The PDK used here is ASAP7 with modified .lib files: the timing, capacitance and power values were changed, while the .lef, .gds and wire RC files are unchanged. All results below are for the modified .lib, and differ from what the original PDK gives.

===== config.mk =====
export PLATFORM = asap7
export DESIGN_NAME = nyq_rd_ctrl
export DESIGN_NICKNAME = d
export VERILOG_FILES = /design/src/rtl/nyq_pkg.sv /design/src/rtl/nyq_rd_ptr.sv /design/src/rtl/nyq_rd_ctrl.sv
export SDC_FILE = /design/constraint.sdc
export NUM_CORES = 1
export LEC_CHECK = 0
export ABC_AREA = 1
export BUFFER_PORTS_ARGS = -buffer_cell BUFx2_ASAP7_75t_R
export CAP_MARGIN = 20
export CELL_PAD_IN_SITES_DETAIL_PLACEMENT = 0
export CELL_PAD_IN_SITES_GLOBAL_PLACEMENT = 1
export CORE_UTILIZATION = 34
export CORNER = TC
export DETAILED_ROUTE_END_ITERATION = 6
export PLACE_DENSITY_LB_ADDON = 0.05
export SLEW_MARGIN = 40
export SYNTH_ARGS = -nofsm -noshare
export SYNTH_HDL_FRONTEND = slang
export SYNTH_SLANG_ARGS = --single-unit
export TC_NLDM_LIB_FILES = /design/modified/asap7sc7p5t_AO_RVT_TT_nldm_211120.lib /design/modified/asap7sc7p5t_INVBUF_RVT_TT_nldm_220122.lib /design/modified/asap7sc7p5t_OA_RVT_TT_nldm_211120.lib /design/modified/asap7sc7p5t_SIMPLE_RVT_TT_nldm_211120.lib /design/modified/asap7sc7p5t_SEQ_RVT_TT_nldm_220123.lib
export TNS_END_PERCENT = 30

===== constraint.sdc =====
# times in ps, capacitances in fF
create_clock -name Clk_CI -period 187 [get_ports Clk_CI]
set_clock_uncertainty 5 [all_clocks]
set_input_delay 18.7 -clock Clk_CI [delete_from_list [all_inputs] [get_ports Clk_CI]]
set_output_delay 18.7 -clock Clk_CI [all_outputs]
set_load 0.5 [all_outputs]

===== src/rtl/nyq_pkg.sv =====
// ---------------------------------------------------------------------------
// nyq_pkg
// Shared definitions for the NYQ sample buffer writer and reader.
//   NYQ_DEPTH / NYQ_DATA_W : buffer geometry, common to both sides
//   NYQ_PTR_W / NYQ_FILL_W : pointer width and occupancy counter width
//   nyq_rd_state_t         : read-side output-stage FSM state
//   nyq_ptr_t              : buffer pointer / address type
// ---------------------------------------------------------------------------
package nyq_pkg;

   localparam int NYQ_DEPTH  = 8;
   localparam int NYQ_DATA_W = 16;
   localparam int NYQ_PTR_W  = $clog2(NYQ_DEPTH);
   localparam int NYQ_FILL_W = NYQ_PTR_W + 1;

   typedef enum logic {
      S_EMPTY = 1'b0,   // output register holds nothing to deliver
      S_FULL  = 1'b1    // output register holds an unconsumed entry
   } nyq_rd_state_t;

   typedef logic [NYQ_PTR_W-1:0] nyq_ptr_t;

endpackage


===== src/rtl/nyq_rd_ptr.sv =====
// ---------------------------------------------------------------------------
// nyq_rd_ptr
// Down-counting wrapping read pointer, the reader-side twin of the NYQ write
// counter. Resets to DEPTH-1 and steps DEPTH-1, ..., 1, 0, DEPTH-1, ...
// Ports:
//   i_clk  clock
//   i_rst  synchronous active-high reset (pointer -> DEPTH-1)
//   i_en   advance the pointer by one position on this edge
//   o_ptr  current pointer value
// ---------------------------------------------------------------------------
module nyq_rd_ptr #(
   parameter int DEPTH = 8,
   parameter int PTR_W = $clog2(DEPTH)
) (
   input  logic             i_clk,
   input  logic             i_rst,
   input  logic             i_en,
   output logic [PTR_W-1:0] o_ptr
);

   localparam logic [PTR_W-1:0] PTR_TOP = PTR_W'(DEPTH - 1);
   localparam logic [PTR_W-1:0] PTR_ONE = PTR_W'(1);

   logic [PTR_W-1:0] r_ptr;

   // Explicit wrap keeps the sequence correct even if DEPTH is ever not a
   // power of two.
   always_ff @(posedge i_clk) begin
      if (i_rst) begin
         r_ptr <= PTR_TOP;
      end else if (i_en) begin
         if (r_ptr == '0) r_ptr <= PTR_TOP;
         else             r_ptr <= r_ptr - PTR_ONE;
      end
   end

   assign o_ptr = r_ptr;

endmodule


===== src/rtl/nyq_rd_ctrl.sv =====
// ---------------------------------------------------------------------------
// nyq_rd_ctrl
// Read-side controller for the NYQ sample buffer. Tracks occupancy from the
// writer strobe, walks the buffer in write order (7,6,...,0,7,...) and hands
// entries to the downstream consumer through a registered output stage.
// Ports:
//   Clk_CI     clock
//   Rst_RI     synchronous active-high reset, overrides everything
//   WrEn_SI    writer strobe, one entry committed per high edge
//   RdAddr_DO  buffer read address (the read pointer)
//   RdData_DI  buffer data at RdAddr_DO, combinational
//   Data_DO    output data register
//   Valid_SO   Data_DO holds an unconsumed entry
//   Ready_SI   downstream accepts Data_DO
//   Fill_DO    entries written but not yet loaded into Data_DO
//   Empty_SO   Fill_DO == 0
//   Full_SO    Fill_DO == DEPTH
//   Ovf_SO     overflow indication
// Build option: NYQ_RD_OVF_STICKY_EN
//   defined   : Ovf_SO sets on the first overflow, clears only on reset
//   undefined : Ovf_SO is a one-cycle registered pulse after each overflow
//
// Handshake: Data_DO is transferred on every rising edge where
// Valid_SO && Ready_SI. Once Valid_SO is high, Data_DO and Valid_SO stay
// stable until that transfer happens. Valid_SO never depends on Ready_SI
// combinationally; Ready_SI only decides whether the next entry is loaded.
// Valid_SO is the direct decode of the output-stage FSM state.
// ---------------------------------------------------------------------------
module nyq_rd_ctrl
   import nyq_pkg::*;
#(
   parameter int DATA_W = NYQ_DATA_W,
   parameter int DEPTH  = NYQ_DEPTH,
   parameter int PTR_W  = $clog2(DEPTH),
   parameter int FILL_W = PTR_W + 1
) (
   input  logic              Clk_CI,
   input  logic              Rst_RI,
   input  logic              WrEn_SI,
   output logic [PTR_W-1:0]  RdAddr_DO,
   input  logic [DATA_W-1:0] RdData_DI,
   output logic [DATA_W-1:0] Data_DO,
   output logic              Valid_SO,
   input  logic              Ready_SI,
   output logic [FILL_W-1:0] Fill_DO,
   output logic              Empty_SO,
   output logic              Full_SO,
   output logic              Ovf_SO
);

   localparam logic [FILL_W-1:0] FILL_MAX = FILL_W'(DEPTH);
   localparam logic [FILL_W-1:0] FILL_ONE = FILL_W'(1);

   nyq_rd_state_t     r_state;
   nyq_rd_state_t     w_state_next;
   logic [FILL_W-1:0] r_fill;
   logic [FILL_W-1:0] w_fill_next;
   logic [DATA_W-1:0] r_data;
   logic              r_ovf;
   logic              w_load;
   logic              w_ovf;
   logic [PTR_W-1:0]  w_rd_ptr;

   // A new entry moves into the output register when one is available and
   // the register is either empty or being drained on this same edge.
   assign w_load = (r_fill != '0) && ((r_state == S_EMPTY) || Ready_SI);

   // ---------------- read pointer ----------------
   nyq_rd_ptr #(
      .DEPTH (DEPTH),
      .PTR_W (PTR_W)
   ) u_rd_ptr (
      .i_clk (Clk_CI),
      .i_rst (Rst_RI),
      .i_en  (w_load),
      .o_ptr (w_rd_ptr)
   );

   // ---------------- output-stage FSM: state register ----------------
   always_ff @(posedge Clk_CI) begin
      if (Rst_RI) r_state <= S_EMPTY;
      else        r_state <= w_state_next;
   end

   // ---------------- output-stage FSM: next state ----------------
   always_comb begin
      w_state_next = r_state;
      if (w_load) begin
         w_state_next = S_FULL;
      end else if ((r_state == S_FULL) && Ready_SI) begin
         // consumed with nothing behind it
         w_state_next = S_EMPTY;
      end
   end

   // ---------------- output-stage FSM: outputs ----------------
   always_comb begin
      Valid_SO = 1'b0;
      if (r_state == S_FULL) Valid_SO = 1'b1;
   end

   // ---------------- output data register ----------------
   // Only a load changes Data_DO; draining to empty leaves the last value.
   always_ff @(posedge Clk_CI) begin
      if (Rst_RI)      r_data <= '0;
      else if (w_load) r_data <= RdData_DI;
   end

   // ---------------- occupancy ----------------
   // A write into a full buffer without a simultaneous load overwrites an
   // unread entry: the count saturates and the event is flagged.
   always_comb begin
      w_fill_next = r_fill;
      w_ovf       = 1'b0;
      case ({WrEn_SI, w_load})
         2'b10: begin
            if (r_fill == FILL_MAX) w_ovf = 1'b1;
            else                    w_fill_next = r_fill + FILL_ONE;
         end
         2'b01:   w_fill_next = r_fill - FILL_ONE;
         default: w_fill_next = r_fill;
      endcase
   end

   always_ff @(posedge Clk_CI) begin
      if (Rst_RI) r_fill <= '0;
      else        r_fill <= w_fill_next;
   end

   // ---------------- overflow flag ----------------
   always_ff @(posedge Clk_CI) begin
      if (Rst_RI) begin
         r_ovf <= 1'b0;
      end else begin
`ifdef NYQ_RD_OVF_STICKY_EN
         if (w_ovf) r_ovf <= 1'b1;
`else
         r_ovf <= w_ovf;
`endif
      end
   end

   assign RdAddr_DO = w_rd_ptr;
   assign Data_DO   = r_data;
   assign Fill_DO   = r_fill;
   assign Empty_SO  = (r_fill == '0);
   assign Full_SO   = (r_fill == FILL_MAX);
   assign Ovf_SO    = r_ovf;

endmodule


===== asap7_excerpts/config.mk =====
# Some lines of asap7/config.mk
# The design's config.mk overrides what is set with ?=.
export DONT_USE_CELLS          = *x1p*_ASAP7* *xp*_ASAP7*
export DONT_USE_CELLS          += SDF* ICG*
export IO_PLACER_H             ?= M4
export IO_PLACER_V             ?= M5
export MIN_ROUTING_LAYER       ?= M2
export MIN_CLK_ROUTING_LAYER   ?= M4
export MAX_ROUTING_LAYER       ?= M7

===== asap7_excerpts/tech.lef =====
# Some lines of asap7/lef/asap7_tech_1x_201209.lef
LAYER M2
  TYPE ROUTING ;
  DIRECTION HORIZONTAL ;
  WIDTH 0.018 ;
  PITCH 0.045 0.036 ;
END M2
LAYER M3
  TYPE ROUTING ;
  DIRECTION VERTICAL ;
  PITCH 0.036 ;
  WIDTH 0.018 ;
END M3
LAYER M4
  TYPE ROUTING ;
  DIRECTION HORIZONTAL ;
  PITCH 0.048 ;
  WIDTH 0.024 ;
END M4
LAYER M5
  TYPE ROUTING ;
  DIRECTION VERTICAL ;
  PITCH 0.048 ;
  WIDTH 0.024 ;
END M5
LAYER M6
  TYPE ROUTING ;
  DIRECTION HORIZONTAL ;
  PITCH 0.064 ;
  WIDTH 0.032 ;
END M6
LAYER M7
  TYPE ROUTING ;
  DIRECTION VERTICAL ;
  PITCH 0.064 ;
  WIDTH 0.032 ;
  TYPE ROUTING ;
  DIRECTION VERTICAL ;
END M7
# Some lines of asap7/lef/asap7sc7p5t_28_R_1x_220121a.lef
SITE asap7sc7p5t
  CLASS CORE ;
  SIZE 0.054 BY 0.270 ;
END asap7sc7p5t

===== asap7_excerpts/setRC.tcl =====
# Some lines of asap7/setRC.tcl
# kohm/um and fF/um, for estimates until the routed wires are extracted.
set_layer_rc -layer M2 -resistance 4.62311E-02 -capacitance 1.84542E-01
set_layer_rc -layer M3 -resistance 3.63251E-02 -capacitance 1.53955E-01
set_layer_rc -layer M4 -resistance 2.03083E-02 -capacitance 1.89434E-01
set_layer_rc -layer M5 -resistance 1.93005E-02 -capacitance 1.71593E-01
set_layer_rc -layer M6 -resistance 1.18619E-02 -capacitance 1.76146E-01
set_layer_rc -layer M7 -resistance 1.25311E-02 -capacitance 1.47030E-01
set_wire_rc -signal -resistance 3.23151E-02 -capacitance 1.73323E-01
set_wire_rc -clock -resistance 5.13971E-02 -capacitance 1.44549E-01

===== asap7_excerpts/modified/cells.lib =====
/* modified .lib: these are not the original PDK's values */
/* Excerpt of the modified library that the flow read. Cells: for some kinds of gate, the type with
   the most instances after synthesis of the first run. It also covers part of the worst setup path
   after layout of the first run. Some of that path's arcs have their delay table, with only the
   index points near the path's slews and loads. The other tables are samples, cut to their first
   index points. All files have the units and conditions of the first. Everything else is left out.
   */
/* /design/modified/asap7sc7p5t_AO_RVT_TT_nldm_211120.lib (modified) */
library (asap7sc7p5t_AO_RVT_TT_nldm_211120) {
  delay_model : table_lookup;
  capacitive_load_unit (1,ff);
  leakage_power_unit : "1pW";
  time_unit : "1ps";
  voltage_unit : "1V";
  input_threshold_pct_fall : 50;
  input_threshold_pct_rise : 50;
  nom_voltage : 0.7;
  output_threshold_pct_fall : 50;
  output_threshold_pct_rise : 50;
  slew_lower_threshold_pct_fall : 10;
  slew_lower_threshold_pct_rise : 10;
  slew_upper_threshold_pct_fall : 90;
  slew_upper_threshold_pct_rise : 90;
  lu_table_template (delay_template_7x7_x1) {
    variable_1 : input_net_transition;
    variable_2 : total_output_net_capacitance;
  }
  cell (AOI21x1_ASAP7_75t_R) {
    area : 0.11664;
    leakage_power () {
      value : 95.2193;
    }
    pin (Y) {
      direction : output;
      function : "(!A1 * !B) + (!A2 * !B)";
      max_capacitance : 23.04;
      timing () {
        related_pin : "A1";
        timing_sense : negative_unate;
        timing_type : combinational;
        cell_rise (delay_template_7x7_x1) {
          index_1 ("5, 10, 20");
          index_2 ("0.36, 0.72");
          values ( \
            "6.16799, 7.32148", \
            "7.10947, 8.25202", \
            "8.51422, 9.88965" \
          );
        }
      }
    }
    pin (A1) {
      direction : input;
      capacitance : 0.845515;
    }
    pin (A2) {
      direction : input;
      capacitance : 0.7321;
    }
    pin (B) {
      direction : input;
      capacitance : 0.862121;
    }
  }
}
/* /design/modified/asap7sc7p5t_INVBUF_RVT_TT_nldm_220122.lib (modified) */
library (asap7sc7p5t_INVBUF_RVT_TT_nldm_211120) {
  lu_table_template (delay_template_7x7_x1) {
    variable_1 : input_net_transition;
    variable_2 : total_output_net_capacitance;
  }
  power_lut_template (power_template_7x7_x1) {
    variable_1 : input_transition_time;
    variable_2 : total_output_net_capacitance;
  }
  cell (BUFx6f_ASAP7_75t_R) {
    area : 0.1458;
    leakage_power () {
      value : 507.497;
    }
    pin (Y) {
      direction : output;
      function : "A";
      max_capacitance : 184.32;
      timing () {
        related_pin : "A";
        timing_sense : positive_unate;
        timing_type : combinational;
        cell_fall (delay_template_7x7_x1) {
          index_1 ("5, 10, 20, 40");
          index_2 ("2.88, 5.76");
          values ( \
            "14.1117, 16.1128", \
            "15.7404, 17.7432", \
            "18.9218, 20.8962", \
            "24.2736, 26.346" \
          );
        }
      }
    }
    pin (A) {
      direction : input;
      capacitance : 1.01041;
    }
  }
  cell (INVx1_ASAP7_75t_R) {
    area : 0.04374;
    leakage_power () {
      value : 54.7399;
    }
    pin (Y) {
      direction : output;
      function : "!A";
      max_capacitance : 46.08;
      timing () {
        related_pin : "A";
        timing_sense : negative_unate;
        timing_type : combinational;
        cell_rise (delay_template_7x7_x1) {
          index_1 ("5, 10, 20, 40");
          index_2 ("0.72, 1.44");
          values ( \
            "5.87108, 8.36506", \
            "7.39446, 9.87351", \
            "9.85422, 12.9783", \
            "13.3364, 17.5938" \
          );
        }
      }
      internal_power () {
        related_pin : "A";
        rise_power (power_template_7x7_x1) {
          index_1 ("5, 10, 20");
          index_2 ("0.72, 1.44, 2.88");
          values ( \
            "0.0923978, 0.0948153, 0.0964486", \
            "0.0883401, 0.0906209, 0.0913193", \
            "0.0869174, 0.0883591, 0.0912251" \
          );
        }
      }
    }
    pin (A) {
      direction : input;
      capacitance : 0.68812;
    }
  }
}
/* /design/modified/asap7sc7p5t_OA_RVT_TT_nldm_211120.lib (modified) */
library (asap7sc7p5t_OA_RVT_TT_nldm_211120) {
  lu_table_template (delay_template_7x7_x1) {
    variable_1 : input_net_transition;
    variable_2 : total_output_net_capacitance;
  }
  power_lut_template (power_template_7x7_x1) {
    variable_1 : input_transition_time;
    variable_2 : total_output_net_capacitance;
  }
  cell (OA21x2_ASAP7_75t_R) {
    area : 0.10206;
    leakage_power () {
      value : 224.056;
    }
    pin (Y) {
      direction : output;
      function : "(A1 * B) + (A2 * B)";
      max_capacitance : 92.16;
      timing () {
        related_pin : "A1";
        timing_sense : positive_unate;
        timing_type : combinational;
        cell_rise (delay_template_7x7_x1) {
          index_1 ("5, 10, 20");
          index_2 ("1.44, 2.88, 5.76");
          values ( \
            "17.459, 20.5115, 25.8098", \
            "18.7178, 21.7683, 27.06", \
            "21.4578, 24.462, 29.763" \
          );
        }
      }
      internal_power () {
        related_pin : "B";
        when : "(!A1 * A2)";
        rise_power (power_template_7x7_x1) {
          index_1 ("5, 10");
          index_2 ("1.44, 2.88");
          values ( \
            "0.139022, 0.14574", \
            "0.136058, 0.142574" \
          );
        }
      }
    }
    pin (A1) {
      direction : input;
      capacitance : 0.560231;
    }
    pin (A2) {
      direction : input;
      capacitance : 0.59074;
    }
    pin (B) {
      direction : input;
      capacitance : 0.578381;
    }
  }
}
/* /design/modified/asap7sc7p5t_SIMPLE_RVT_TT_nldm_211120.lib (modified) */
library (asap7sc7p5t_SIMPLE_RVT_TT_nldm_211120) {
  lu_table_template (delay_template_7x7_x1) {
    variable_1 : input_net_transition;
    variable_2 : total_output_net_capacitance;
  }
  cell (AND2x2_ASAP7_75t_R) {
    area : 0.08748;
    leakage_power () {
      value : 154.28;
    }
    pin (Y) {
      direction : output;
      function : "(A * B)";
      max_capacitance : 92.16;
      timing () {
        related_pin : "A";
        timing_sense : positive_unate;
        timing_type : combinational;
        cell_rise (delay_template_7x7_x1) {
          index_1 ("5, 10");
          index_2 ("1.44, 2.88, 5.76");
          values ( \
            "20.9951, 24.8666, 31.5929", \
            "22.3038, 26.1636, 32.9159" \
          );
        }
      }
    }
    pin (A) {
      direction : input;
      capacitance : 0.488159;
    }
    pin (B) {
      direction : input;
      capacitance : 0.531585;
    }
  }
  cell (FAx1_ASAP7_75t_R) {
    area : 0.20412;
    leakage_power () {
      value : 186.726;
    }
    pin (CON) {
      direction : output;
      function : "(!A * !B) + (!A * !CI) + (!B * !CI)";
      max_capacitance : 46.08;
      timing () {
        related_pin : "A";
        timing_sense : negative_unate;
        timing_type : combinational;
        cell_rise (delay_template_7x7_x1) {
          index_1 ("5, 10");
          index_2 ("0.72, 1.44, 2.88");
          values ( \
            "17.4864, 22.6159, 32.819", \
            "18.9429, 24.1214, 34.312" \
          );
        }
      }
    }
    pin (SN) {
      direction : output;
      function : "(A * B * !CI) + (A * !B * CI) + (!A * B * CI) + (!A * !B * !CI)";
      max_capacitance : 46.08;
    }
    pin (A) {
      direction : input;
      capacitance : 1.66253;
    }
    pin (B) {
      direction : input;
      capacitance : 1.81701;
    }
    pin (CI) {
      direction : input;
      capacitance : 1.35996;
    }
  }
  cell (NAND2x1_ASAP7_75t_R) {
    area : 0.08748;
    leakage_power () {
      value : 114.044;
    }
    pin (Y) {
      direction : output;
      function : "(!A) + (!B)";
      max_capacitance : 46.08;
    }
    pin (A) {
      direction : input;
      capacitance : 0.861459;
    }
    pin (B) {
      direction : input;
      capacitance : 0.861588;
    }
  }
  cell (NAND2x2_ASAP7_75t_R) {
    area : 0.1458;
    pin (Y) {
      direction : output;
      function : "(!A) + (!B)";
      max_capacitance : 92.16;
      timing () {
        related_pin : "A";
        timing_sense : negative_unate;
        timing_type : combinational;
        cell_fall (delay_template_7x7_x1) {
          index_1 ("10, 20, 40, 80");
          index_2 ("1.44, 2.88, 5.76");
          values ( \
            "8.58385, 10.679, 14.7779", \
            "10.3135, 12.7736, 17.1769", \
            "12.809, 15.8585, 21.035", \
            "15.7395, 19.8938, 26.5166" \
          );
        }
      }
    }
    pin (A) {
      direction : input;
      capacitance : 1.67218;
    }
    pin (B) {
      direction : input;
      capacitance : 1.77438;
    }
  }
  cell (NOR2x1_ASAP7_75t_R) {
    area : 0.08748;
    leakage_power () {
      value : 50.0583;
    }
    pin (Y) {
      direction : output;
      function : "(!A * !B)";
      max_capacitance : 46.08;
      timing () {
        related_pin : "A";
        timing_sense : negative_unate;
        timing_type : combinational;
        cell_rise (delay_template_7x7_x1) {
          index_1 ("5, 10, 20");
          index_2 ("0.72, 1.44");
          values ( \
            "9.97086, 12.985", \
            "11.5862, 14.6242", \
            "14.151, 17.5314" \
          );
        }
      }
    }
    pin (A) {
      direction : input;
      capacitance : 1.1015;
    }
    pin (B) {
      direction : input;
      capacitance : 1.1189;
    }
  }
  cell (OR3x1_ASAP7_75t_R) {
    area : 0.08748;
    leakage_power () {
      value : 84.9564;
    }
    pin (Y) {
      direction : output;
      function : "(A) + (B) + (C)";
      max_capacitance : 46.08;
      timing () {
        related_pin : "A";
        timing_sense : positive_unate;
        timing_type : combinational;
        cell_fall (delay_template_7x7_x1) {
          index_1 ("5, 10, 20");
          index_2 ("1.44, 2.88, 5.76");
          values ( \
            "21.4185, 25.7546, 33.256", \
            "22.1783, 26.5007, 34.0209", \
            "24.2673, 28.5844, 36.11" \
          );
        }
      }
    }
    pin (A) {
      direction : input;
      capacitance : 0.479122;
    }
    pin (B) {
      direction : input;
      capacitance : 0.44798;
    }
    pin (C) {
      direction : input;
      capacitance : 0.448212;
    }
  }
}
/* /design/modified/asap7sc7p5t_SEQ_RVT_TT_nldm_220123.lib (modified) */
library (asap7sc7p5t_SEQ_RVT_TT_nldm_220123) {
  lu_table_template (delay_template_7x7) {
    variable_1 : input_net_transition;
    variable_2 : total_output_net_capacitance;
  }
  power_lut_template (passive_power_template_7x1) {
    variable_1 : input_transition_time;
  }
  cell (DFFHQNx1_ASAP7_75t_R) {
    area : 0.2916;
    leakage_power () {
      value : 170.005;
    }
    pin (QN) {
      direction : output;
      function : "IQN";
      max_capacitance : 46.08;
      timing () {
        related_pin : "CLK";
        timing_sense : non_unate;
        timing_type : rising_edge;
        cell_rise (delay_template_7x7) {
          index_1 ("20, 40, 80, 160");
          index_2 ("1.44, 2.88, 5.76");
          values ( \
            "56.7494, 64.6866, 77.9935", \
            "62.1524, 70.0953, 83.3979", \
            "69.5804, 77.5282, 90.8352", \
            "79.7006, 87.6505, 100.964" \
          );
        }
      }
    }
    pin (CLK) {
      direction : input;
      capacitance : 0.531704;
      internal_power () {
        when : "(!D * !QN)";
        fall_power (passive_power_template_7x1) {
          index_1 ("5, 10");
          values ( \
            "0.642697, 0.638854" \
          );
        }
      }
    }
    pin (D) {
      direction : input;
      capacitance : 0.625881;
    }
    ff (IQN,IQNN) {
      clocked_on : "CLK";
      next_state : "!D";
    }
  }
}

# results with the modified .lib
; Yosys cells after proc, flatten, opt, wreduce, memory -nomap -nowiden
; Index checks and enable logic that the tools add are counted.
[totals]
out_inout_bits = 27
reg_bits = 25
wordCells = 31
[classes]
reduce_logical = 10
muxes = 7
n_eq_ne = 4
addsub = 3
n_bitwise = 2
[ops]
columns = operator, n
row1 = $pmux W4 S2, 1
row2 = $add A4 B1 Y4 const B, 1
row3 = $eq A4 B4 Y1 const B, 1
row4 = $logic_not A4 Y1, 1
row5 = $mux W1, 4
row6 = $mux W4, 1
row7 = $reduce_bool A2 Y1, 2
row8 = $reduce_bool A4 Y1, 1
row9 = $sub A4 B1 Y4 const B, 1
row10 = $logic_not A3 Y1, 1
row11 = $mux W3, 1
row12 = $sub A3 B1 Y3 const B, 1
row13 = $eq A2 B1 Y1 const B, 1
row14 = $eq A2 B2 Y1 const B, 1
row15 = $logic_and A1 B1 Y1, 2
row16 = $ne A2 B2 Y1 const B, 1
row17 = $not A1 Y1, 2
row18 = $reduce_and A2 Y1, 1
row19 = $reduce_or A2 Y1, 1
row20 = $logic_or A1 B1 Y1, 1

; Longest topological paths before layout
; Gate-level depths: netlist of the first run.
[logic_depth]
word_depth = 6
mapped_depth = 9
depth_no_buf = 9

; Modules after synthesis
; A second synthesis of the first run with hierarchy kept.
[hier_totals]
cells_unflattened = 138
hier_area_um2 = 17.263
[by_module_without_submodules]
columns = module, seq_area_each_um2, area_each_um2, instances, cells_each
row1 = nyq_rd_ctrl, 6.415, 15.178, 1, 121
row2 = nyq_rd_ptr, 0.875, 2.085, 1, 17

; Worst setup path before layout of the first run
; Ideal clock, no wire load.
[synth_timing]
kind = register to register
from = register r_fill[1], in the netlist Fill_DO[1]
to = register r_fill[2], in the netlist Fill_DO[2]
setup_ps = 20.1
period_less_slack_ps = 211.1
setup_slack_ps = -24.1
stages_incl_launch_ff = 10
required_ps = 161.9
path_buffers = 0
t_arrival_ps = 186.1
cell_sequence = DFFHQNx1 NAND2x2 INVx2 AOI211x1 FAx1 INVx1 AOI21x1 AOI21x1 OAI21x1 AOI21x1
[synth_between]
elab_chain_cells = 5
word_cells_on_any_way = 12
classes_between = add/sub: 2 / eq/ne: 4 / mux: 2 / reduce/logical: 4
[synth_lines]
columns = item, line
row1 = from (decl), nyq_rd_ctrl.sv:56  ; logic [FILL_W-1:0] r_fill;
row2 = from (signal assigned), nyq_rd_ctrl.sv:127  ; else r_fill <= w_fill_next;
row3 = branches (longest 5 deep; another with $add A4 B1 Y4), -
; Parallel ways; which one is timed is not known. The select of a mux whose other input is x is not followed.
; A chain may end at the register's enable or synchronous reset.

; Final worst setup path of the first run
[layout_timing]
from = register r_fill[2], in the netlist Fill_DO[2]
to = output port Full_SO
[layout_between]
elab_chain_cells = 1
[layout_lines]
columns = item, line
row1 = $eq A4 B4 Y1, nyq_rd_ctrl.sv:147  ; assign Full_SO = (r_fill == FILL_MAX);
row2 = to (decl), nyq_rd_ctrl.sv:47  ; output logic Full_SO,
; No other way between the ends.

; The excerpt's cells in the synthesized netlist of the first run
[synth_cell_usage]
columns = cell, n, area_um2
row1 = INVx1, 38, 1.662
row2 = OA21x2, 34, 3.470
row3 = DFFHQNx1, 25, 7.290
row4 = AOI21x1, 9, 1.050
row5 = NAND2x1, 4, 0.350
row6 = NOR2x1, 3, 0.262
row7 = OR3x1, 3, 0.262
row8 = BUFx6f, 2, 0.292
row9 = FAx1, 1, 0.204
row10 = NAND2x2, 1, 0.146
row11 = AND2x2, 1, 0.087
row12 = types not in the excerpt (10), 17, 1.764
row13 = all cells, 138, 16.840

; Slew, load and delay along the final worst setup path of the first run
; Loads are pin plus wire capacitance. Wire resistance can move a delay away from a plain table lookup.
[layout_path_start]
kind = register to output
launch_clk_at_ps = 44.5
[layout_path_arcs]
columns = cell, pins, edge_in_out, wire_delay_in_ps, input_slew_ps, fanout, load_cap_fF, cell_delay_ps, t_out_ps
row1 = DFFHQNx1, CLK->QN, rise->rise, 0.0, 40.4, 2, 2.43, 67.6, 112.1
row2 = NAND2x2, A->Y, rise->fall, 0.2, 33.7, 2, 1.69, 12.5, 124.8
row3 = BUFx6f, A->Y, fall->fall, 0.1, 14.1, 3, 2.47, 16.7, 141.6
row4 = OR3x1, A->Y, fall->fall, 0.3, 6.7, 3, 2.47, 24.6, 166.5
row5 = INVx1, A->Y, fall->rise, 0.3, 17.8, 2, 1.24, 11.4, 178.2
row6 = BUFx3, A->Y, rise->rise, 0.1, 13.4, 1, 0.63, 15.0, 193.4
[layout_path_end]
t_arrival_ps = 193.4
required_ps = 163.3
setup_slack_ps = -30.1

# results with the modified .lib
==> results of run 1 <==
-- through the flow --
step | setup TNS, ps | util (%) | instance area (µm²) | std cells
2_1_floorplan | -155 | - | 17.0 | 138
3_3_place_gp | -53.9 | 49.0 | 23.1 | 249
3_5_place_dp | -89.3 | 49.0 | 23.1 | 249
4_1_cts | -453 | 57.5 | 27.0 | 295
5_1_grt | -640 | 57.7 | 27.1 | 295
6_report | -461 | 57.7 | 27.1 | 295
-- sequential cells by signal, summed over array words and instances, names as in the netlist --
name / count
Data_DO: 16
Fill_DO: 4
Ovf_SO: 1
r_state: 1
u_rd_ptr.o_ptr: 3
-- routing by layer --
metal	GRT usage (%)	vias up	wire length, µm
M2	12.0	728	134
M4	2.29	27	33
M5	2.62	0	18
M3	12.4	63	172
M1	-	640	-
M7	0	-	0
M6	0	0	0
-- cell usage after synthesis --
library cell,instances
FAx1,1
OA21x2,34
AO21x1,5
AOI221x1,1
INVx2,1
OAI21x1,2
INVx1,38
AOI21x1,9
AOI211x1,1
NAND3x1,1
DFFHQNx1,25
BUFx2,2
AND3x1,1
NOR2x1,3
OR2x2,1
NAND2x1,4
NAND2x2,1
OR3x1,3
BUFx6f,2
AND2x2,1
BUFx3,2
-- logic make-up after synthesis --
kind of cell    Yosys count  synth area share (%)
compound gates           52                  33.1
fa+ha+maj                 1                  1.21
buf+inv                  45                  13.9
flops                    25                  43.3
simple gates             15                  8.57
-- worst paths after layout --
path                     startpoint                end  slack [ps]  cells past startpoint
hold reg to reg   u_rd_ptr.o_ptr[0]  u_rd_ptr.o_ptr[0]          61                      2
hold / removal         RdData_DI[3]         Data_DO[3]           8                      4
setup reg to reg         Fill_DO[2]        Data_DO[10]         -29                      8
setup / recovery         Fill_DO[2]            Full_SO         -30                      5
-- area by class of cell --
cell class | count | share of cell area [%]
clock buffers | 4 | 1.24
inverters | 39 | 6.77
multi-input cells | 68 | 26.6
flip-flops and latches | 25 | 26.9
well taps | 50 | 5.37
repair buffers | 109 | 33.2
-- power groups by stage --
stage | logic [mW] | clock network, mW | registers (mW)
CTS | 0.583 | 0.0713 | 0.358
detailed placement | 0.516 | 0 | 0.369
global route | 0.620 | 0.0745 | 0.361
floorplan | 0.354 | 0 | 0.372
global placement | 0.511 | 0 | 0.369
finish | 0.584 | 0.0694 | 0.358
-- what timing repair did --
item                       4_1_cts  5_1_grt
hold buffers                    36        0
pin swaps                       13        9
setup buffers                    6        0
hold endpoints to repair        23        0
setup endpoints to repair       28       30
resized for setup               18        4
-- worst max-delay path, stage by stage (launching register included) --
cell      delay [ps]
DFFHQNx1          68
NAND2x2           12
BUFx6f            17
OR3x1             25
INVx1             11
BUFx3             15
==> run summary, run 1 <==
Drt via density - 4.94
Reg area - 7.29 µm²
WP data required - 163 ps
Area share of the largest cell type after synthesis - 43.3%
Crit share post-route - 116%
MaxCap Viol Count - 0
Final Hold Fails - 0
Largest cells by area after synthesis - DFFHQNx1 43%, OA21x2 21%, INVx1 9.9%
Setup WS pre-CTS - -15.6 ps
Die Footprint - 81.7 µm²
Pleak - 26.6 nW
CTS tree - built
Post-layout worst setup margin - -30.1 ps
Total power - 1.01 mW
Row count - 25
CTS max path bufs - 2
Hold Crit Class - in -> reg
Outcome - complete, but fails checks
Failing checks - setup timing
RSZ-0062 raised after global routing - yes
Hold_ws - 7.70 ps
Clock Latency Late Sink - 45 ps
Slew Viols, Final - 0
CORE AREA - 47.0 µm²
Root Driver - BUFx2
Grt ovf - 0
Reg power frac - 35.4%
WL final - 358 µm
Pwr Density - 37,300 nW/µm²
Port bufs - 46
VDD IR max - 7.12 mV
Ports - 47
Yosys top cell by area - DFFHQNx1
Commonest non-fill, non-tap cell in the layout - BUFx2
ANT cells - 0
Arrival @ worst endpoint - 193 ps
Placed wire-length estimate - 269 µm
First-pass iteration count of the detailed router - 2
Post-Syn Area - 16.8 µm²
Number of fill cells - 286
Worst slew pin tran - 45.7 ps
First-pass GRT wire length - 620 µm
Avg Inst Size Synth - 0.122 µm²
Post-route ant nets - 0
Cell-internal power - 0.655 mW
Htree depth - 1
Synth Register Bits - 25
Setup-failing EPs final - 28
Kind of end point of the critical path - output pin
Net Sw Power - 0.356 mW
Type of origin of the critical path - flip-flop
Logic pwr share - 57.7%
GP Congestion - 0.520
Die Y - 9.04 µm
Via count of the routed design - 1,458
Layout Area Growth over Synthesis - 61.1%
Net Sw Frac - 35.2%
Sequential share of the synthesized area - 43.3%
Die width - 9.04 µm
Total GRT Usage - 6.02%
Net Count, Synth - 159
Layout Nets - 267
Critical path class - reg -> out
Fraction of layout cells with a size suffix above 1 - 64.1%
CTS Sinks - 25
Largest net degree at the start of global routing - 20
TritonCTS Buffers - 3
Commonest cells after routing, fill and taps aside - 80 x BUFx2, 34 x OA21x2, 32 x INVx1
Synth Warn # - 1
Crit Path Max Fanout - 3
Drt first-iter violations - 1
Tmin final - 217 ps
Number of global-route vias before repair - 1,585
Cells after Synth - 138
Area of the multi-input gates - 7.22 µm²
WL per Instance - 1.21 µm
Max Clk Rate - 4610 MHz
Clock slew at reported path FFs - 41 ps
Initial core utilization - 35.8%
Yosys cell types - 21
Drt drc - 0
Slew headroom - 85.7%
Clock power share - 6.9%
Note: power is estimated with default switching activity, not from simulation.
==> run 2: changes to the inputs <==
--- a/config.mk
+++ b/config.mk
@@ -6,7 +6,7 @@
 export NUM_CORES = 1
 export LEC_CHECK = 0
 export ABC_AREA = 1
-export BUFFER_PORTS_ARGS = -buffer_cell BUFx2_ASAP7_75t_R
+export BUFFER_PORTS_ARGS = -buffer_cell BUFx4_ASAP7_75t_R
 export CAP_MARGIN = 20
 export CELL_PAD_IN_SITES_DETAIL_PLACEMENT = 0
 export CELL_PAD_IN_SITES_GLOBAL_PLACEMENT = 1
==> constraint.sdc (replaced) <==
# times in ps, capacitances in fF
create_clock -name Clk_CI -period 187 [get_ports Clk_CI]
set_clock_uncertainty 5 [all_clocks]
set_input_delay 9.35 -clock Clk_CI [delete_from_list [all_inputs] [get_ports Clk_CI]]
set_output_delay 9.35 -clock Clk_CI [all_outputs]
set_load 0.5 [all_outputs]
# results with the modified .lib
==> run 2 against run 1 <==
The flow still finishes with violations (setup timing). Sequential power about the same. Design area up 5.4%. Clock-buffer cell count unchanged.
==> run summary, run 2 (same netlist as run 1, synthesis figures left out) <==
WL final - 386 µm (+7.8%)
WP data required - 219 ps (+56 ps)
Crit Path Max Fanout - 2 (-1)
Commonest non-fill, non-tap cell in the layout - BUFx4
WHS Endpoint - Data_DO[5]
WL per Instance - 1.30 µm (+7.5%)
Setup WS pre-CTS - -19.3 ps (-3.71 ps)
Post-Layout Cell Count - 296 (+0.34%)
ANT cells - 0 (unchanged)
CTS tree - built
Commonest cells after routing, fill and taps aside - 42 x BUFx4, 39 x BUFx2, 34 x OA21x2
FF-to-FF End - Fill_DO[2]
Fraction of layout cells with a size suffix above 1 - 63.8% (-0.26 points)
Final Hold Fails - 0 (unchanged)
Tmin final - 218 ps (+1.33 ps)
Post-placement cell count - 250 (+0.40%)
Clock power share - 6.6% (-0.3 points)
Post-layout worst setup margin - -31.5 ps (-1.33 ps)
Pwr Density - 37,000 nW/µm² (-0.79%)
CTS Sinks - 25 (unchanged)
CTS max path bufs - 2 (unchanged)
Slew headroom - 87.2% (+1.5 points)
Drt drc - 0 (unchanged)
Total GRT Usage - 6.29% (+0.27 points)
Max Clk Rate - 4580 MHz (-0.61%)
Ports - 47 (unchanged)
Net Sw Power - 0.364 mW (+2.3%)
Layout Nets - 268 (+0.37%)
Post-route ant nets - 0 (unchanged)
Hold Crit Class - in -> reg
Slew Viols, Final - 0 (unchanged)
Max FFs per register - 16 (unchanged)
Clock slew at reported path FFs - 41 ps (about the same)
Die Footprint - 81.7 µm² (unchanged)
Worst hold stages - 4 (unchanged)
Layout Area Growth over Synthesis - 69.9%
Outcome - complete, but fails checks
Die width - 9.04 µm (unchanged)
Reg power frac - 33.9% (-1.5 points)
Sum Neg Setup Slack - -496 ps (-35.1 ps)
Row count - 25 (unchanged)
Hold_ws - 5.14 ps (-2.56 ps)
Clock Latency Late Sink - 45 ps (about the same)
Initial core utilization - 35.8% (unchanged)
TritonCTS Buffers - 3 (unchanged)
Type of origin of the critical path - flip-flop
VDD IR max - 6.70 mV (-5.9%)
Post-layout util - 60.8% (+3.1 points)
Worst-case reg-to-reg path depth - 10 (+2)
Number of fill cells - 275 (-3.8%)
Largest net degree at the start of global routing - 14 (-30%)
Worst slew pin tran - 41.0 ps (-4.64 ps)
Hold Path Origin - RdData_DI[5]
R2r setup slk - -31 ps (-2 ps)
Drt first-iter violations - 6 (+5)
Arrival @ worst endpoint - 251 ps (+57 ps)
Post-place instance area - 24.5 µm² (+6.2%)
Total power - 1.06 mW (+4.6%)
Cell-internal power - 0.694 mW (+5.8%)
First-pass GRT wire length - 658 µm (+6.1%)
Setup-failing EPs final - 26 (-7.1%)
Kind of end point of the critical path - flip-flop
Failing checks - setup timing
Port bufs - 46 (unchanged)
Htree depth - 1 (unchanged)
RSZ-0062 raised after global routing - yes
Crit share post-route - 117% (+0.71 points)
Worst Setup SP - Fill_DO[1]
Via count of the routed design - 1,493 (+2.4%)
Die Y - 9.04 µm (unchanged)
R2r startpoint - Fill_DO[1]
Placed wire-length estimate - 298 µm (+11%)
Pleak - 30.3 nW (+14%)
Number of global-route vias before repair - 1,620 (+2.2%)
Critical path class - reg -> reg
Logic pwr share - 59.6% (+1.9 points)
Root Driver - BUFx2
Final Instance Area - 28.6 µm² (+5.4%)
GP Congestion - 0.528 (+1.5%)
Grt ovf - 0 (unchanged)
Drt via density - 5.04 (+2.1%)
CORE AREA - 47.0 µm² (unchanged)
Net Sw Frac - 34.4% (-0.78 points)
MaxCap Viol Count - 0 (unchanged)
First-pass iteration count of the detailed router - 2 (unchanged)
[run 2: worst max-delay path by stage]
stage | to | slack (ps) | depth (start not counted)
2_1_floorplan | Fill_DO[2] | -22 | 9
3_3_place_gp | Fill_DO[2] | -10 | 8
3_5_place_dp | Fill_DO[2] | -19 | 8
4_1_cts | Fill_DO[2] | -31 | 10
5_1_grt | Fill_DO[2] | -37 | 10
6_report | Fill_DO[2] | -31 | 10
[run 2: per-layer routing]
layer	vias up	global-route usage [%]	routed length, µm	share of wire (%)
M1	642	-	-	-
M2	758	12.3	147	38
M3	66	13.2	183	47
M4	27	2.29	32	8.3
M5	0	2.78	22	5.7
M6	0	0	0	0
M7	-	0	0	0
[run 2: worst max-delay path: stages (launching register included)]
cell,delay (ps)
DFFHQNx1,66
NAND2x2,19
BUFx3,18
INVx2,6
AOI211x1,16
FAx1,21
INVx1,16
AOI21x1,9
AOI21x1,14
OAI21x1,10
AOI21x1,10
[run 2: final cells by class]
cell class                      instances  area, µm²  share of cell area (%)
Clock buffer                            4      0.335                    1.17
Tap cell                               50       1.46                    5.10
Sequential cell                        25       7.29                    25.5
Timing Repair Buffer                  110       10.5                    36.6
Inverter                               39       1.84                    6.42
Multi-Input combinational cell         68       7.22                    25.2
[run 2: what timing repair did]
item                       in CTS  in global routing
pin swaps                       8                  9
hold buffers                   36                  0
setup buffers                   5                  1
hold endpoints to repair       23                  0
setup endpoints to repair      28                 28
gates resized for setup        15                  7
[run 2: power by group through the flow]
stage,clock network (mW),logic [mW],registers (mW)
finish,0.0694,0.630,0.358
global route,0.0756,0.666,0.361
CTS,0.0716,0.609,0.358
detailed placement,0,0.557,0.369
global placement,0,0.549,0.369
floorplan,0,0.354,0.372
==> run 3: changes to the inputs <==
--- a/config.mk
+++ b/config.mk
@@ -10,11 +10,12 @@
 export CAP_MARGIN = 20
 export CELL_PAD_IN_SITES_DETAIL_PLACEMENT = 0
 export CELL_PAD_IN_SITES_GLOBAL_PLACEMENT = 1
+export CORE_MARGIN = 1.2
 export CORE_UTILIZATION = 34
 export CORNER = TC
 export DETAILED_ROUTE_END_ITERATION = 6
 export PLACE_DENSITY_LB_ADDON = 0.05
-export SLEW_MARGIN = 40
+export RECOVER_POWER = 25
 export SYNTH_ARGS = -nofsm -noshare
 export SYNTH_HDL_FRONTEND = slang
 export SYNTH_SLANG_ARGS = --single-unit
# results with the modified .lib
==> run 3 against run 2 <==
The flow still finishes with violations (setup timing). Sequential cell count did not move. Via count rose by 5.2%. Utilization rose by 0.78 points. Clock power barely moved. Sequential share of layout area fell by 0.32 points. Worst hold slack improved by 0.22 ps. Sequential power barely moved. Cell count rose by 1.0%. Fmax rose by 3.1%. Global-route usage fell by 0.62 points. Setup slack improved by 6.6 ps.
==> run summary, run 3 (same netlist as run 1, synthesis figures left out) <==
First-pass GRT wire length - 663 µm (+0.76%)
Clock power share - 6.5% (about the same)
Hold Path Origin - Ready_SI
WL final - 398 µm (+3.1%)
Worst-case reg-to-reg path depth - 10 (unchanged)
Initial core utilization - 35.8% (unchanged)
GP Congestion - 0.567 (+7.3%)
Placed wire-length estimate - 295 µm (-1.2%)
Crit share post-route - 113% (-3.5 points)
DR WL M4 - 31 µm (-3.1%)
Drt first-iter violations - 7 (+1)
WL per Instance - 1.33 µm (+2.1%)
ANT cells - 0 (unchanged)
Largest net degree at the start of global routing - 14 (unchanged)
Number of global-route vias before repair - 1,592 (-1.7%)
WL M2 - 155 µm (+5.4%)
CTS max path bufs - 2 (unchanged)
Sum Neg Setup Slack - -213 ps (+283 ps)
TritonCTS Buffers - 3 (unchanged)
Slew Viols, Final - 0 (unchanged)
Total GRT Usage - 5.67% (-0.62 points)
Row count - 25 (unchanged)
Net Sw Power - 0.369 mW (+1.3%)
Tmin final - 212 ps (-6.63 ps)
Area of the multi-input gates - 7.28 µm² (+0.81%)
Commonest non-fill, non-tap cell in the layout - BUFx4
GRT M4 Usage - 1.70% (-0.59 points)
Ports - 47 (unchanged)
Die width - 9.44 µm (+4.4%)
Drt drc - 0 (unchanged)
Clock slew at reported path FFs - 40 ps (about the same)
Slew headroom - 87.4% (+0.20 points)
Setup-failing EPs final - 27 (+3.8%)
Drt via density - 5.25 (+4.1%)
Max Clk Rate - 4720 MHz (+3.1%)
Failing checks - setup timing
RSZ-0062 raised after global routing - yes
Hold Crit Class - in -> reg
Number of fill cells - 278 (+1.1%)
Layout Nets - 271 (+1.1%)
Htree depth - 1 (unchanged)
Die Y - 9.44 µm (+4.4%)
Grt ovf - 0 (unchanged)
Pleak - 31.2 nW (+3.0%)
Clock Latency Late Sink - 45 ps (about the same)
Final Hold Fails - 0 (unchanged)
Outcome - complete, but fails checks
Most used routing layer - M2
Pwr Density - 36,900 nW/µm² (-0.32%)
Port bufs - 46 (unchanged)
Net Sw Frac - 34.5% (+0.12 points)
WP data required - 220 ps (about the same)
Critical path class - reg -> reg
GR Util M2 - 11.9% (-0.32 points)
Arrival @ worst endpoint - 245 ps (-6 ps)
Via count of the routed design - 1,570 (+5.2%)
CTS tree - built
Reg area - 7.29 µm² (unchanged)
VDD IR max - 6.84 mV (+2.1%)
CORE AREA - 47.0 µm² (unchanged)
Post-route ant nets - 0 (unchanged)
M3 usage - 11.4% (-1.8 points)
Layout Area Growth over Synthesis - 72.0%
Crit Path Max Fanout - 3 (+1)
Worst hold stages - 4 (unchanged)
M3 wire length - 186 µm (+1.6%)
FF-to-FF End - Fill_DO[2]
Reg power frac - 33.7% (-0.2 points)
Hold_ws - 5.36 ps (+0.222 ps)
First-pass iteration count of the detailed router - 2 (unchanged)
Post-layout worst setup margin - -24.8 ps (+6.63 ps)
Type of origin of the critical path - flip-flop
Kind of end point of the critical path - flip-flop
WHS Endpoint - r_state
Max FFs per register - 16 (unchanged)
Die Footprint - 89.1 µm² (+9.0%)
R2r startpoint - Fill_DO[0]
R2r setup slk - -25 ps (+7 ps)
Worst slew pin tran - 40.4 ps (-0.638 ps)
MaxCap Viol Count - 0 (unchanged)
Root Driver - BUFx2
Fraction of layout cells with a size suffix above 1 - 65.5% (+1.6 points)
Commonest cells after routing, fill and taps aside - 41 x BUFx4, 40 x BUFx2, 34 x OA21x2
Cell-internal power - 0.699 mW (+0.76%)
CTS Sinks - 25 (unchanged)
Logic pwr share - 59.8% (+0.2 points)
## run 3: final cells by class
class | instances | area share, %
tap | 50 | 5.03
inverter | 39 | 6.49
sequential | 25 | 25.2
clock buffer | 4 | 1.16
timing repair buffer | 113 | 37.0
multi-input combinational | 68 | 25.1
## run 3: critical path: stages (launching register included)
cell and delay [ps]:
DFFHQNx1 59, BUFx3 21, NAND2x2 12, INVx2 8, AOI211x1 19, FAx1 22
INVx1 16, AOI21x1 9, AOI21x1 13, OAI21x1 10, AOI21x1 9
## run 3: repair_timing
item                                    4_1_cts  5_1_grt
endpoints found under the setup margin       28       29
hold endpoints to repair                     24        0
setup buffers                                 5        8
resized for setup                            17       13
pin swaps                                    18       10
hold buffers                                 37        0
## run 3: worst max path at each step
| stage | from | endpoint | slack, ps | cells past startpoint |
|---|---|---|---|---|
| finish | Fill_DO[0] | Fill_DO[2] | -25 | 10 |
| detailed placement | Fill_DO[2] | Fill_DO[2] | -24 | 9 |
| CTS | Fill_DO[1] | Fill_DO[2] | -23 | 9 |
| floorplan | Fill_DO[1] | Fill_DO[2] | -22 | 9 |
| global placement | Fill_DO[2] | Fill_DO[2] | -20 | 9 |
| global route | Fill_DO[0] | Fill_DO[2] | -38 | 10 |
## run 3: routing by layer
layer	part of all wire, %	vias to the layer above
M1	-	648
M2	39	809
M3	47	83
M4	7.8	30
M5	6.3	0
M6	0	0
M7	0	-
## run 3: power groups by stage
stage / combinational, mW / sequential, mW / clock, mW
6_report: 0.639 / 0.359 / 0.0694
4_1_cts: 0.600 / 0.360 / 0.0720
3_5_place_dp: 0.531 / 0.370 / 0
3_3_place_gp: 0.525 / 0.369 / 0
5_1_grt: 0.681 / 0.364 / 0.0752
2_1_floorplan: 0.354 / 0.372 / 0
## run 3: through the flow
step | instance area, µm² | setup WS (ps) | util [%] | power [mW] | cells
final | 29.0 | -24.8 | 61.6 | 1.07 | 299
after global routing | 29.0 | -38.3 | 61.6 | 1.12 | 299
after CTS | 27.9 | -23.5 | 59.3 | 1.03 | 291
after detailed placement | 23.9 | -24.2 | 50.9 | 0.901 | 245
after global placement | 23.9 | -20.3 | 50.9 | 0.894 | 245
after floorplan | 17.0 | -22.1 | - | 0.725 | 138
